==> src/rtl/comparator_bist_if.sv <==
// Bus between the comparator BIST engine and its environment: the DUT operand/result
// pair and the run control/status readout.
interface comparator_bist_if #(
   parameter int S      = 8,
   parameter int SETTLE = 4,
   parameter int ERR_W  = 21
);
   localparam int MS_W = $clog2(SETTLE + 2);

   logic              start;
   logic [S-1:0]      dut_a;
   logic [S-1:0]      dut_b;
   logic              dut_eq;
   logic              dut_gt;
   logic              busy;
   logic              done;
   logic              pass;
   logic [ERR_W-1:0]  err_count;
   logic              fail_valid;
   logic [S-1:0]      first_fail_a;
   logic [S-1:0]      first_fail_b;
   logic [MS_W-1:0]   max_settle;

   modport master (
      input  start, dut_eq, dut_gt,
      output dut_a, dut_b, busy, done, pass, err_count,
             fail_valid, first_fail_a, first_fail_b, max_settle
   );

   modport slave (
      output start, dut_eq, dut_gt,
      input  dut_a, dut_b, busy, done, pass, err_count,
             fail_valid, first_fail_a, first_fail_b, max_settle
   );
endinterface

==> src/rtl/comparator_bist.sv <==
// Exhaustive BIST for an S-bit EQ/GT comparator: sweeps every {a,b} pair, samples the
// DUT SETTLE times per vector, counts failures and tracks worst-case settle time.
module comparator_bist #(
   parameter int S      = 8,
   parameter int SETTLE = 4,
   parameter int ERR_W  = 21
) (
   input  logic                clk,
   input  logic                reset,
   comparator_bist_if.master   bus
);
   localparam int VW   = 2 * S;
   localparam int KW   = $clog2(SETTLE + 1);
   localparam int MS_W = $clog2(SETTLE + 2);

   typedef enum logic [1:0] {IDLE, APPLY, WAIT, DONE} state_t;

   state_t            state_q, state_d;
   logic [VW-1:0]     vec_q, vec_d;
   logic [KW-1:0]     k_q, k_d;
   logic [KW-1:0]     lm_q, lm_d;
   logic [S-1:0]      a_q, a_d;
   logic [S-1:0]      b_q, b_d;
   logic [ERR_W-1:0]  err_q, err_d;
   logic              fv_q, fv_d;
   logic [S-1:0]      ffa_q, ffa_d;
   logic [S-1:0]      ffb_q, ffb_d;
   logic [MS_W-1:0]   max_q, max_d;

   logic              exp_eq;
   logic              exp_gt;
   logic              mismatch;
   logic [MS_W-1:0]   settle;

   assign exp_eq   = (a_q == b_q);
   assign exp_gt   = (a_q > b_q);
   assign mismatch = (bus.dut_eq != exp_eq) || (bus.dut_gt != exp_gt);
   // Settle is one past the last sample that was still wrong.
   assign settle   = MS_W'(lm_q) + MS_W'(1);

   always_comb begin
      state_d = state_q;
      vec_d   = vec_q;
      k_d     = k_q;
      lm_d    = lm_q;
      a_d     = a_q;
      b_d     = b_q;
      err_d   = err_q;
      fv_d    = fv_q;
      ffa_d   = ffa_q;
      ffb_d   = ffb_q;
      max_d   = max_q;

      case (state_q)
         IDLE, DONE: begin
            if (bus.start) begin
               state_d = APPLY;
               vec_d   = '0;
               err_d   = '0;
               fv_d    = 1'b0;
               max_d   = '0;
            end
         end
         APPLY: begin
            a_d     = vec_q[VW-1:S];
            b_d     = vec_q[S-1:0];
            k_d     = KW'(1);
            lm_d    = '0;
            state_d = WAIT;
         end
         WAIT: begin
            if (mismatch) begin
               lm_d = k_q;
            end
            if (k_q == KW'(SETTLE)) begin
               if (mismatch) begin
                  if (err_q != '1) begin
                     err_d = err_q + ERR_W'(1);
                  end
                  if (!fv_q) begin
                     fv_d  = 1'b1;
                     ffa_d = a_q;
                     ffb_d = b_q;
                  end
               end else if (settle > max_q) begin
                  max_d = settle;
               end
               if (vec_q == '1) begin
                  state_d = DONE;
               end else begin
                  vec_d   = vec_q + VW'(1);
                  state_d = APPLY;
               end
            end else begin
               k_d = k_q + KW'(1);
            end
         end
         default: state_d = IDLE;
      endcase
   end

   always_ff @(posedge clk or posedge reset) begin
      if (reset) begin
         state_q <= IDLE;
         vec_q   <= '0;
         k_q     <= '0;
         lm_q    <= '0;
         a_q     <= '0;
         b_q     <= '0;
         err_q   <= '0;
         fv_q    <= 1'b0;
         ffa_q   <= '0;
         ffb_q   <= '0;
         max_q   <= '0;
      end else begin
         state_q <= state_d;
         vec_q   <= vec_d;
         k_q     <= k_d;
         lm_q    <= lm_d;
         a_q     <= a_d;
         b_q     <= b_d;
         err_q   <= err_d;
         fv_q    <= fv_d;
         ffa_q   <= ffa_d;
         ffb_q   <= ffb_d;
         max_q   <= max_d;
      end
   end

   assign bus.dut_a        = a_q;
   assign bus.dut_b        = b_q;
   assign bus.busy         = (state_q == APPLY) || (state_q == WAIT);
   assign bus.done         = (state_q == DONE);
   assign bus.pass         = (state_q == DONE) && (err_q == '0);
   assign bus.err_count    = err_q;
   assign bus.fail_valid   = fv_q;
   assign bus.first_fail_a = ffa_q;
   assign bus.first_fail_b = ffb_q;
   assign bus.max_settle   = max_q;
endmodule

==> src/flat_wrapper.sv <==
// flat-port wrapper written by rule: the top's interface ports become plain ports
module comparator_bist_flat 
#(
   parameter int S      = 8,
   parameter int SETTLE = 4,
   parameter int ERR_W  = 21
)
  (clk, reset, bus_start, bus_dut_eq, bus_dut_gt, bus_dut_a, bus_dut_b, bus_busy, bus_done, bus_pass, bus_err_count, bus_fail_valid, bus_first_fail_a, bus_first_fail_b, bus_max_settle);
  comparator_bist_if #(.S(S), .SETTLE(SETTLE), .ERR_W(ERR_W)) bus_i ();
  input  logic clk;
  input  logic reset;
  input wire logic [$bits(bus_i.start)-1:0] bus_start;
  input wire logic [$bits(bus_i.dut_eq)-1:0] bus_dut_eq;
  input wire logic [$bits(bus_i.dut_gt)-1:0] bus_dut_gt;
  output wire logic [$bits(bus_i.dut_a)-1:0] bus_dut_a;
  output wire logic [$bits(bus_i.dut_b)-1:0] bus_dut_b;
  output wire logic [$bits(bus_i.busy)-1:0] bus_busy;
  output wire logic [$bits(bus_i.done)-1:0] bus_done;
  output wire logic [$bits(bus_i.pass)-1:0] bus_pass;
  output wire logic [$bits(bus_i.err_count)-1:0] bus_err_count;
  output wire logic [$bits(bus_i.fail_valid)-1:0] bus_fail_valid;
  output wire logic [$bits(bus_i.first_fail_a)-1:0] bus_first_fail_a;
  output wire logic [$bits(bus_i.first_fail_b)-1:0] bus_first_fail_b;
  output wire logic [$bits(bus_i.max_settle)-1:0] bus_max_settle;
  assign bus_i.start = bus_start;
  assign bus_i.dut_eq = bus_dut_eq;
  assign bus_i.dut_gt = bus_dut_gt;
  assign bus_dut_a = bus_i.dut_a;
  assign bus_dut_b = bus_i.dut_b;
  assign bus_busy = bus_i.busy;
  assign bus_done = bus_i.done;
  assign bus_pass = bus_i.pass;
  assign bus_err_count = bus_i.err_count;
  assign bus_fail_valid = bus_i.fail_valid;
  assign bus_first_fail_a = bus_i.first_fail_a;
  assign bus_first_fail_b = bus_i.first_fail_b;
  assign bus_max_settle = bus_i.max_settle;
  comparator_bist #(.S(S), .SETTLE(SETTLE), .ERR_W(ERR_W)) u_core (.clk(clk), .reset(reset), .bus(bus_i));
endmodule
==> config.mk <==
export PLATFORM = ihp-sg13g2
export DESIGN_NAME = comparator_bist_flat
export DESIGN_NICKNAME = d
export VERILOG_FILES = /design/src/rtl/comparator_bist_if.sv /design/src/rtl/comparator_bist.sv /design/src/flat_wrapper.sv
export SDC_FILE = /design/constraint.sdc
export NUM_CORES = 1
export LEC_CHECK = 0
export ABC_AREA = 1
export BUFFER_PORTS_ARGS = -buffer_cell sg13g2_buf_2
export CAP_MARGIN = 10
export CORE_ASPECT_RATIO = 0.7
export CORE_MARGIN = 30
export CORE_UTILIZATION = 58
export CTS_BUF_LIST = sg13g2_buf_4 sg13g2_buf_8
export DETAILED_ROUTE_END_ITERATION = 6
export GPL_ROUTABILITY_DRIVEN = 0
export PLACE_DENSITY = 0.83
export SLEW_MARGIN = 20
export SYNTH_ARGS = -nofsm -noshare
export SYNTH_HDL_FRONTEND = slang
export SYNTH_SLANG_ARGS = --single-unit
export TNS_END_PERCENT = 50
==> constraint.sdc <==
create_clock -name clk -period 2.1 [get_ports clk]
set_input_delay 0.105 -clock clk [delete_from_list [all_inputs] [get_ports clk]]
set_output_delay 0.105 -clock clk [all_outputs]
set_load 0.01 [all_outputs]
==> results.json, run 1 <==
{
  "status": "finished, violations left",
  "violations": "fanout limit",
  "fin_skew_ps": 5.420,
  "finalSetupViolCount": 0,
  "whs_ps": 89.29,
  "gr-total-overflow": 0,
  "dp_hpwl_um": 11920,
  "wl_um": 15830,
  "grt_pass1_vias": 3783,
  "place_ws_ps": -25.04,
  "core-area_um2": 12840,
  "ys_seq_area_share_pct": 52.48,
  "clk_latency_ps": 330,
  "dp.cells": 592,
  "htreeDepth": 4,
  "synth_top_area_share_pct": 52.48,
  "grt_pass1_wl_um": 23950,
  "metal2_usage_pct": 16.66,
  "drt_first_pass_iters": 4,
  "synth.distinct_cells": 28,
  "vias": 3781,
  "p_total_mw": 3.340,
  "cts_made_buffers": 17,
  "io_pins": 65,
  "final_cell_mix": "inv_1 (81), dfrbpq_1 (80), buf_2 (71)",
  "cts.sinks": 81,
  "antenna_found_initial": 0,
  "final_common_cell": "inv_1",
  "drc": 0,
  "p_leak_nw": 295.4,
  "hold_viol_final": 0,
  "period_share_pct": 95.40,
  "syn_area_um2": 7561,
  "crit_type": "register to register",
  "worst-path-max-fanout": 8,
  "hold_buffers": 0,
  "wl_per_cell_um": 24.46,
  "syn2layout_area_growth_pct": 21.00,
  "p_per_area_nw_per_um2": 365.1,
  "max_freq_mhz": 499.2,
  "ys_ff_latch": 81,
  "setup.worst_path.end_class": "register",
  "routed_via_density": 5.844,
  "slew_headroom_pct": 87.27,
  "synthCells": 503,
  "synth_area_leader_cell": "dfrbpq_1",
  "cts_tree": "done",
  "antenna_left": 0,
  "synthTopCellsByArea": "dfrbpq_1 (52%), o21ai_1 (7.1%), nand2_1 (6.8%)",
  "yosysWarnings": 1,
  "drtIter0Drc": 241,
  "post-route-min-period_ps": 2003,
  "fin_cells": 647,
  "arrival_ps": 2220,
  "initial_utilization_pct": 58.90,
  "grt_max_degree": 17,
  "tightest_slew_ps": 319.1,
  "required_ps": 2320,
  "cap_violations": 0,
  "drive_above_1_share_pct": 24.88,
  "syn_area_per_cell_um2": 15.03,
  "num_rows": 25,
  "peakVddDrop_uv": 4892,
  "drv_fanout": 1,
  "grtUsagemetal3_pct": 10.79,
  "die_area_um2": 30560,
  "cts_buffer_depth": 2,
  "numPortBuffers": 64,
  "nWellTaps": 0,
  "nets": 639,
  "grt-busiest-layer": "Metal2",
  "diodes": 0,
  "grt_use_total_pct": 6.704,
  "final.setup.worst_slack_ps": 96.66,
  "die_h_um": 155.5,
  "syn_nets": 508,
  "gr-usage-metal4_pct": 0.05842,
  "rsz0062_at_grt": "true",
  "worstSetupStartpointType": "register",
  "root_buffer": "buf_4",
  "die_w_um": 196.5,
  "final_max_slew_viol_count": 0,
  "hold_path_class": "primary input to async pin",
  "clkTransAtPathRegs_ps": 40
}
[cell families (layout without fill, tap and decap cells)]
family                 Yosys count  after routing  share of synthesized area, %
AND/OR/NAND/NOR                257            257                         30.12
buffers and inverters           84            228                         7.295
flip-flops                      81             81                         52.48
AO/OA/AOI/OAI                   77             77                         9.334
XOR/XNOR                         4              4                        0.7679
[synthesized netlist by cell type (all sizes together)]
master,n
dfrbpq,81
nor2,50
a21oi,15
nand2b,5
nand2,115
xnor2,2
buf,17
xor2,2
nor4,4
o21ai,59
and2,1
nand4,6
a21o,1
nor3,30
and3,1
inv,67
nand3b,2
or4,1
a22oi,2
nor2b,3
nand3,39
[layout make-up]
| class | count | area [um2] |
|---|---|---|
| Clock inverter | 15 | 81.65 |
| Timing Repair Buffer | 129 | 1261 |
| Sequential cell | 81 | 3970 |
| Multi-Input combinational cell | 338 | 3077 |
| Inverter | 67 | 366.5 |
| Clock buffer | 17 | 391.9 |
| Fill cell | 574 | 3689 |
[power by group]
group	switching, mW	internal (mW)
Combinational	0.120	0.0860
Sequential	0.0159	2.09
Clock	0.427	0.596
[flip-flops by register name, summed over array words and instances, names as in the netlist]
signal,count
u_core.bus.max_settle,3
u_core.bus.dut_a,8
u_core.bus.dut_b,8
u_core.lm_q,3
u_core.k_q,3
u_core.state_q,2
u_core.bus.err_count,21
u_core.bus.fail_valid,1
u_core.vec_q,16
u_core.bus.first_fail_a,8
u_core.bus.first_fail_b,8
[timing repair]
item,4_1_cts,5_1_grt
endpoints found under the setup margin,22,52
setup buffers,3,20
resized for setup,2,31
endpoints found under the hold margin,0,0
pin swaps,2,13
[layer usage]
layer / routed length (um) / vias to the layer above
Metal1: - / 1966
Metal2: 8580 / 1719
Metal3: 6773 / 92
Metal4: 447 / 4
Metal5: 26 / -
[metrics by stage]
step                      util, %  TNS [ps]  instance area, um2
after global routing        71.27     -1504                9148
after global placement      64.49         0                8279
after detailed placement    64.49    -61.45                8279
final                       71.27         0                9148
after floorplan                 -         0                7561
after CTS                   68.44   -0.5966                8785
[worst paths after layout]
kind	from	endpoint	slack, ps	cells after the start
worst max-delay path	u_core.bus.err_count[0]	u_core.bus.err_count[18]	100	15
worst min-delay path	reset	u_core.bus.dut_b[3]	90	2
worst max register to register	u_core.bus.err_count[0]	u_core.bus.err_count[18]	100	15
worst min register to register	u_core.bus.first_fail_b[2]	u_core.bus.first_fail_b[2]	290	2
max in group asynchronous	reset	u_core.bus.first_fail_b[7]	1370	5
min in group clk	bus_start	u_core.bus.err_count[20]	100	4
[critical path, cell delays in order (launching register included)]
cell and delay, ps:
dfrbpq_1 200, nand2_2 90, nor3_2 120, nand4_1 110, buf_2 110, nor3_2 130, nand4_1 190, nor3_2 160
nand4_1 180, nor3_2 130, nand3_1 130, nand2_2 80, buf_2 90, buf_8 90, nand2_2 50, nand2_2 30
Note: power is estimated with default switching activity, not from simulation.
==> run 2: changes to the inputs <==
- CORE_UTILIZATION: 58 -> 57
- CTS_BUF_LIST: sg13g2_buf_4 sg13g2_buf_8 -> default
- PLACE_DENSITY: 0.83 -> 0.82
==> run 2 against run 1 <==
Compared with the run above:
- the run still ends with fanout limit unresolved
- cell count down 0.77%
- via count up 1.7%
- worst setup slack better by 4.7 ps
- non-clock buffer count decreased by 5
- total power shrank 0.54%
- routed wire length rose by 0.20%
- fmax rose by 0.23%
- critical path type unchanged
==> results.json, run 2 (synthesis gave the netlist of run 1 again) <==
{
  "root_buffer": "buf_4",
  "final_common_cell": "inv_1",
  "fin_cells": 642,
  "status": "finished, violations left",
  "hold_viol_final": 0,
  "p_sw_share_pct": 16.87,
  "hold_path_class": "primary input to async pin",
  "tightest_slew_ps": 311.6,
  "post-route-min-period_ps": 1999,
  "wl_per_cell_um": 24.70,
  "cts.sinks": 81,
  "crit_type": "register to register",
  "cp-startpoint": "u_core.bus.err_count[1]",
  "dp_hpwl_um": 12190,
  "grt_max_degree": 17,
  "drive_above_1_share_pct": 23.68,
  "clkTransAtPathRegs_ps": 30,
  "syn2layout_area_growth_pct": 18.14,
  "violations": "fanout limit",
  "drv_fanout": 1,
  "nWellTaps": 0,
  "largest_reg_flops": 21,
  "fin_skew_ps": 5.137,
  "worstSetupStartpointType": "register",
  "wl_um": 15860,
  "grt_use_total_pct": 6.844,
  "pwr-share-seq_pct": 63.6,
  "r2r_start": "u_core.bus.err_count[1]",
  "grt_pass1_vias": 3684,
  "p_leak_nw": 307.8,
  "final.fill_count": 620,
  "final_max_slew_viol_count": 0,
  "tns_ps": 0,
  "power.share.clock_pct": 30.8,
  "drc": 0,
  "die_area_um2": 30910,
  "antenna_left": 0,
  "nets": 634,
  "gr-total-overflow": 0,
  "io_pins": 65,
  "setup.worst_path.end_class": "register",
  "finalSetupViolCount": 0,
  "clk_latency_ps": 340,
  "cts_tree": "done",
  "num_rows": 25,
  "die_w_um": 197.7,
  "peakVddDrop_uv": 8630,
  "die_h_um": 156.4,
  "diodes": 0,
  "core-area_um2": 12970,
  "final_cell_mix": "inv_1 (81), dfrbpq_1 (80), buf_2 (72)",
  "internal_power_mw": 2.761,
  "hold_buffers": 0,
  "p_per_area_nw_per_um2": 371.9,
  "max_freq_mhz": 500.3,
  "required_ps": 2330,
  "cts_made_buffers": 17,
  "drtIter0Drc": 323,
  "power_switching_mw": 0.5604,
  "vias": 3847,
  "grt_pass1_wl_um": 24120,
  "numPortBuffers": 64,
  "period_share_pct": 95.18,
  "cap_violations": 0,
  "slew_headroom_pct": 87.57,
  "combPwrFrac_pct": 5.6,
  "reg2reg_slack_ps": 100,
  "routed_via_density": 5.992,
  "initial_utilization_pct": 58.28,
  "place_ws_ps": -45.66,
  "worst-path-max-fanout": 8,
  "antenna_found_initial": 0,
  "arrival_ps": 2230,
  "final.setup.worst_slack_ps": 101.3,
  "drt_first_pass_iters": 4,
  "cts_buffer_depth": 2,
  "dp.cells": 594,
  "htreeDepth": 4
}
-- run 2: what timing repair did --
item,CTS,global route
pin swaps,0,8
resized for setup,1,12
setup buffers,3,13
setup endpoints to repair,34,52
-- run 2: layer usage --
| metal | vias up | routed length, um | track usage [%] |
|---|---|---|---|
| Metal1 | 1965 | - | - |
| Metal2 | 1731 | 8393 | 17.52 |
| Metal3 | 147 | 6774 | 10.68 |
| Metal4 | 4 | 671 | 0 |
| Metal5 | - | 20 | 0 |
-- run 2: metrics by stage --
stage               cell area (um2)  hold WS (ps)  util, %  power, mW
finish                         8932         87.03    68.85      3.322
global placement               8288         279.3    63.89      2.305
floorplan                      7561         267.9        -      2.245
CTS                            8785         72.57    67.72      3.331
global route                   8932         68.87    68.85      3.415
detailed placement             8288         280.7    63.89      2.314
-- run 2: worst paths after layout --
path,to,cells after the start
max reg2reg,u_core.bus.err_count[1],14
min reg2reg,u_core.bus.first_fail_b[4],2
min,u_core.bus.err_count[2],2
max in group asynchronous,u_core.bus.dut_a[7],5
max,u_core.bus.err_count[1],14
min in group clk,u_core.state_q[1],3
-- run 2: area by class of cell --
class / instances / area (um2) / share of cell area, %
sequential: 81 / 3970 / 44.44
multi-input combinational: 338 / 3077 / 34.45
timing repair buffer: 124 / 1045 / 11.70
clock buffer: 17 / 391.9 / 4.388
inverter: 67 / 366.5 / 4.103
clock inverter: 15 / 81.65 / 0.9141
-- run 2: power by group through the flow --
stage	Sequential, mW	Clock [mW]	Combinational (mW)
after floorplan	2.15	0	0.0960
after global placement	2.13	0	0.175
after detailed placement	2.13	0	0.182
after CTS	2.11	1.04	0.183
after global routing	2.11	1.10	0.201
final	2.11	1.02	0.187
-- run 2: worst max-delay path: stages, from the launching register on --
cell	delay, ps
dfrbpq_2	210
nand2_2	80
nor3_2	120
nand4_1	170
nor3_2	120
nand4_1	110
buf_2	120
nor3_2	110
nand4_1	190
nor3_2	130
nand3_1	150
buf_4	140
buf_2	120
nand3_1	80
nand2_2	50
==> run 3: changes to the inputs <==
- CORE_UTILIZATION: 57 -> 52
- PLACE_DENSITY: 0.82 -> 0.78
- clock period: 2.1 -> 1.8 ns (I/O delays scaled with it)
==> run 3 against run 2 <==
Compared with the run above:
- the flow finishes with violations (fanout limit, setup timing)
- count of clock-buffer cells in the layout unchanged
- global-route usage down 0.11 points
- clock power up 92%
- hold slack better by 39 ps
- register-to-register slack worse by 230 ps
- utilization up 0.40 points
- fmax up 3.5%
- via count up 2.7%
- sequential power up 17%
- final area up 9.4%
- clock skew up 0.64 ps
- critical path depth up 8
==> results.json, run 3 (synthesis gave the netlist of run 1 again) <==
{
  "core-area_um2": 14110,
  "die_area_um2": 32840,
  "io_pins": 65,
  "rr_endpoint": "u_core.bus.err_count[6]",
  "cts_buffer_depth": 2,
  "grt_pass1_wl_um": 25790,
  "hold_path_class": "primary input to register",
  "final_max_slew_viol_count": 0,
  "seqCellArea_um2": 3975,
  "tns_ps": -3015,
  "min_from": "bus_start",
  "violations": "fanout limit, setup timing",
  "p_per_area_nw_per_um2": 478.6,
  "final_cell_mix": "buf_1 (81), inv_1 (78), dfrbpq_1 (77)",
  "num_rows": 26,
  "drive_above_1_share_pct": 26.28,
  "max_freq_mhz": 517.7,
  "drc": 0,
  "routed_via_density": 5.800,
  "p_leak_nw": 341.8,
  "slew_headroom_pct": 86.74,
  "initial_utilization_pct": 53.60,
  "cap_violations": 0,
  "clkTransAtPathRegs_ps": 30,
  "cts_tree": "done",
  "rsz0062_at_grt": "true",
  "numPortBuffers": 64,
  "nWellTaps": 0,
  "arrival_ps": 2110,
  "crit_type": "register to register",
  "reg2reg_slack_ps": -130,
  "hold_end": "u_core.state_q[1]",
  "wl_per_cell_um": 24.30,
  "die_w_um": 204.1,
  "cts_made_buffers": 17,
  "hold_buffers": 0,
  "r2r_start": "u_core.bus.err_count[0]",
  "gr-total-overflow": 0,
  "final.setup.worst_slack_ps": -131.8,
  "final_common_cell": "buf_1",
  "htreeDepth": 4,
  "drt_first_pass_iters": 5,
  "syn2layout_area_growth_pct": 29.21,
  "cp-startpoint": "u_core.bus.err_count[0]",
  "period_share_pct": 107.3,
  "antenna_found_initial": 0,
  "reg2reg_depth": 22,
  "diodes": 0,
  "root_buffer": "buf_8",
  "drtIter0Drc": 259,
  "nets": 673,
  "die_h_um": 160.9,
  "drt-metal2-wl_um": 8854,
  "largest_reg_flops": 21,
  "final.fill_count": 669,
  "grt_max_degree": 17,
  "holdPathStages": 3,
  "grt_use_total_pct": 6.730,
  "antenna_left": 0,
  "clk_latency_ps": 290,
  "post-route-min-period_ps": 1932,
  "finalSetupViolCount": 39,
  "required_ps": 1980,
  "wl_metal3_um": 7137,
  "dp_hpwl_um": 12100,
  "cts.sinks": 81,
  "drv_fanout": 1,
  "hold_viol_final": 0,
  "place_ws_ps": -209.4,
  "peakVddDrop_uv": 10600,
  "multi_input_area_um2": 3132,
  "wl_um": 16550,
  "vias": 3950,
  "tightest_slew_ps": 332.5,
  "fin_skew_ps": 5.776,
  "status": "finished, violations left",
  "grt_pass1_vias": 3987,
  "worst-path-max-fanout": 3,
  "setup.worst_path.end_class": "register",
  "worstSetupStartpointType": "register",
  "metal4_length_um": 549
}
[run 3: cell types whose count changed in the layout (fill, tap and decap cells not counted), moves of 3 or more]
cell,previous run,this run
nand2_1,68,63
nand2_2,47,52
nor2_2,3,6
inv_2,1,4
buf_16,0,16
buf_1,50,81
inv_1,81,78
buf_8,16,9
nor2_1,47,44
dfrbpq_1,80,77
dfrbpq_2,1,4
[run 3: power breakdown]
group	internal (mW)	total, mW	switching [mW]
sequential	2.45	2.47	0.0163
combinational	0.0994	0.245	0.145
clock	1.35	1.96	0.610
[run 3: layout make-up]
type	instances	share of cell area (%)
multi-input cells	338	32.06
clock inverters	15	0.8358
clock buffers	17	7.671
flip-flops and latches	81	40.69
repair buffers	163	14.93
inverters	67	3.808
[run 3: repair_timing]
item	4_1_cts	5_1_grt
endpoints found under the hold margin	0	0
setup buffers	22	13
pin swaps	4	32
resized for setup	12	30
endpoints found under the setup margin	40	59
[run 3: metrics by stage]
| stage | area, um2 | hold WS (ps) | utilization, % | cells | power, mW |
|---|---|---|---|---|---|
| after floorplan | 7562 | 264.2 | - | 503 | 2.621 |
| after global placement | 8510 | 279.6 | 60.33 | 617 | 2.707 |
| after detailed placement | 8510 | 280.7 | 60.33 | 617 | 2.711 |
| after CTS | 9540 | 115.3 | 67.64 | 670 | 4.684 |
| after global routing | 9769 | 116.9 | 69.26 | 681 | 4.791 |
| final | 9769 | 126.0 | 69.26 | 681 | 4.675 |
[run 3: layer usage]
metal / track usage [%] / part of all wire, %
Metal2: 16.98 / 54
Metal3: 10.59 / 43
Metal4: 0.05339 / 3.3
Metal5: 0 / 0.036
[run 3: worst max-delay path, cell delays in order (launching register included)]
cell      delay [ps]
dfrbpq_2         190
nand2_2           60
nor3_2           120
buf_1             90
buf_1             60
buf_1             70
buf_1             70
buf_1             70
buf_1             70
buf_1             60
buf_1             60
buf_1             70
buf_1             70
buf_1             80
buf_1             80
buf_1             70
buf_1            100
nand2_2           70
nor2b_2           70
nor2_1            40
nor3_1            90
nand3_1          120
nand2_2           40
[run 3: worst max path at each step]
stage / end / slack, ps
after global routing: u_core.bus.err_count[10] / -330
after detailed placement: u_core.bus.first_fail_b[7] / -210
after CTS: u_core.bus.err_count[10] / -100
after floorplan: u_core.bus.err_count[18] / -20
after global placement: u_core.bus.first_fail_b[7] / -80
final: u_core.bus.err_count[6] / -130
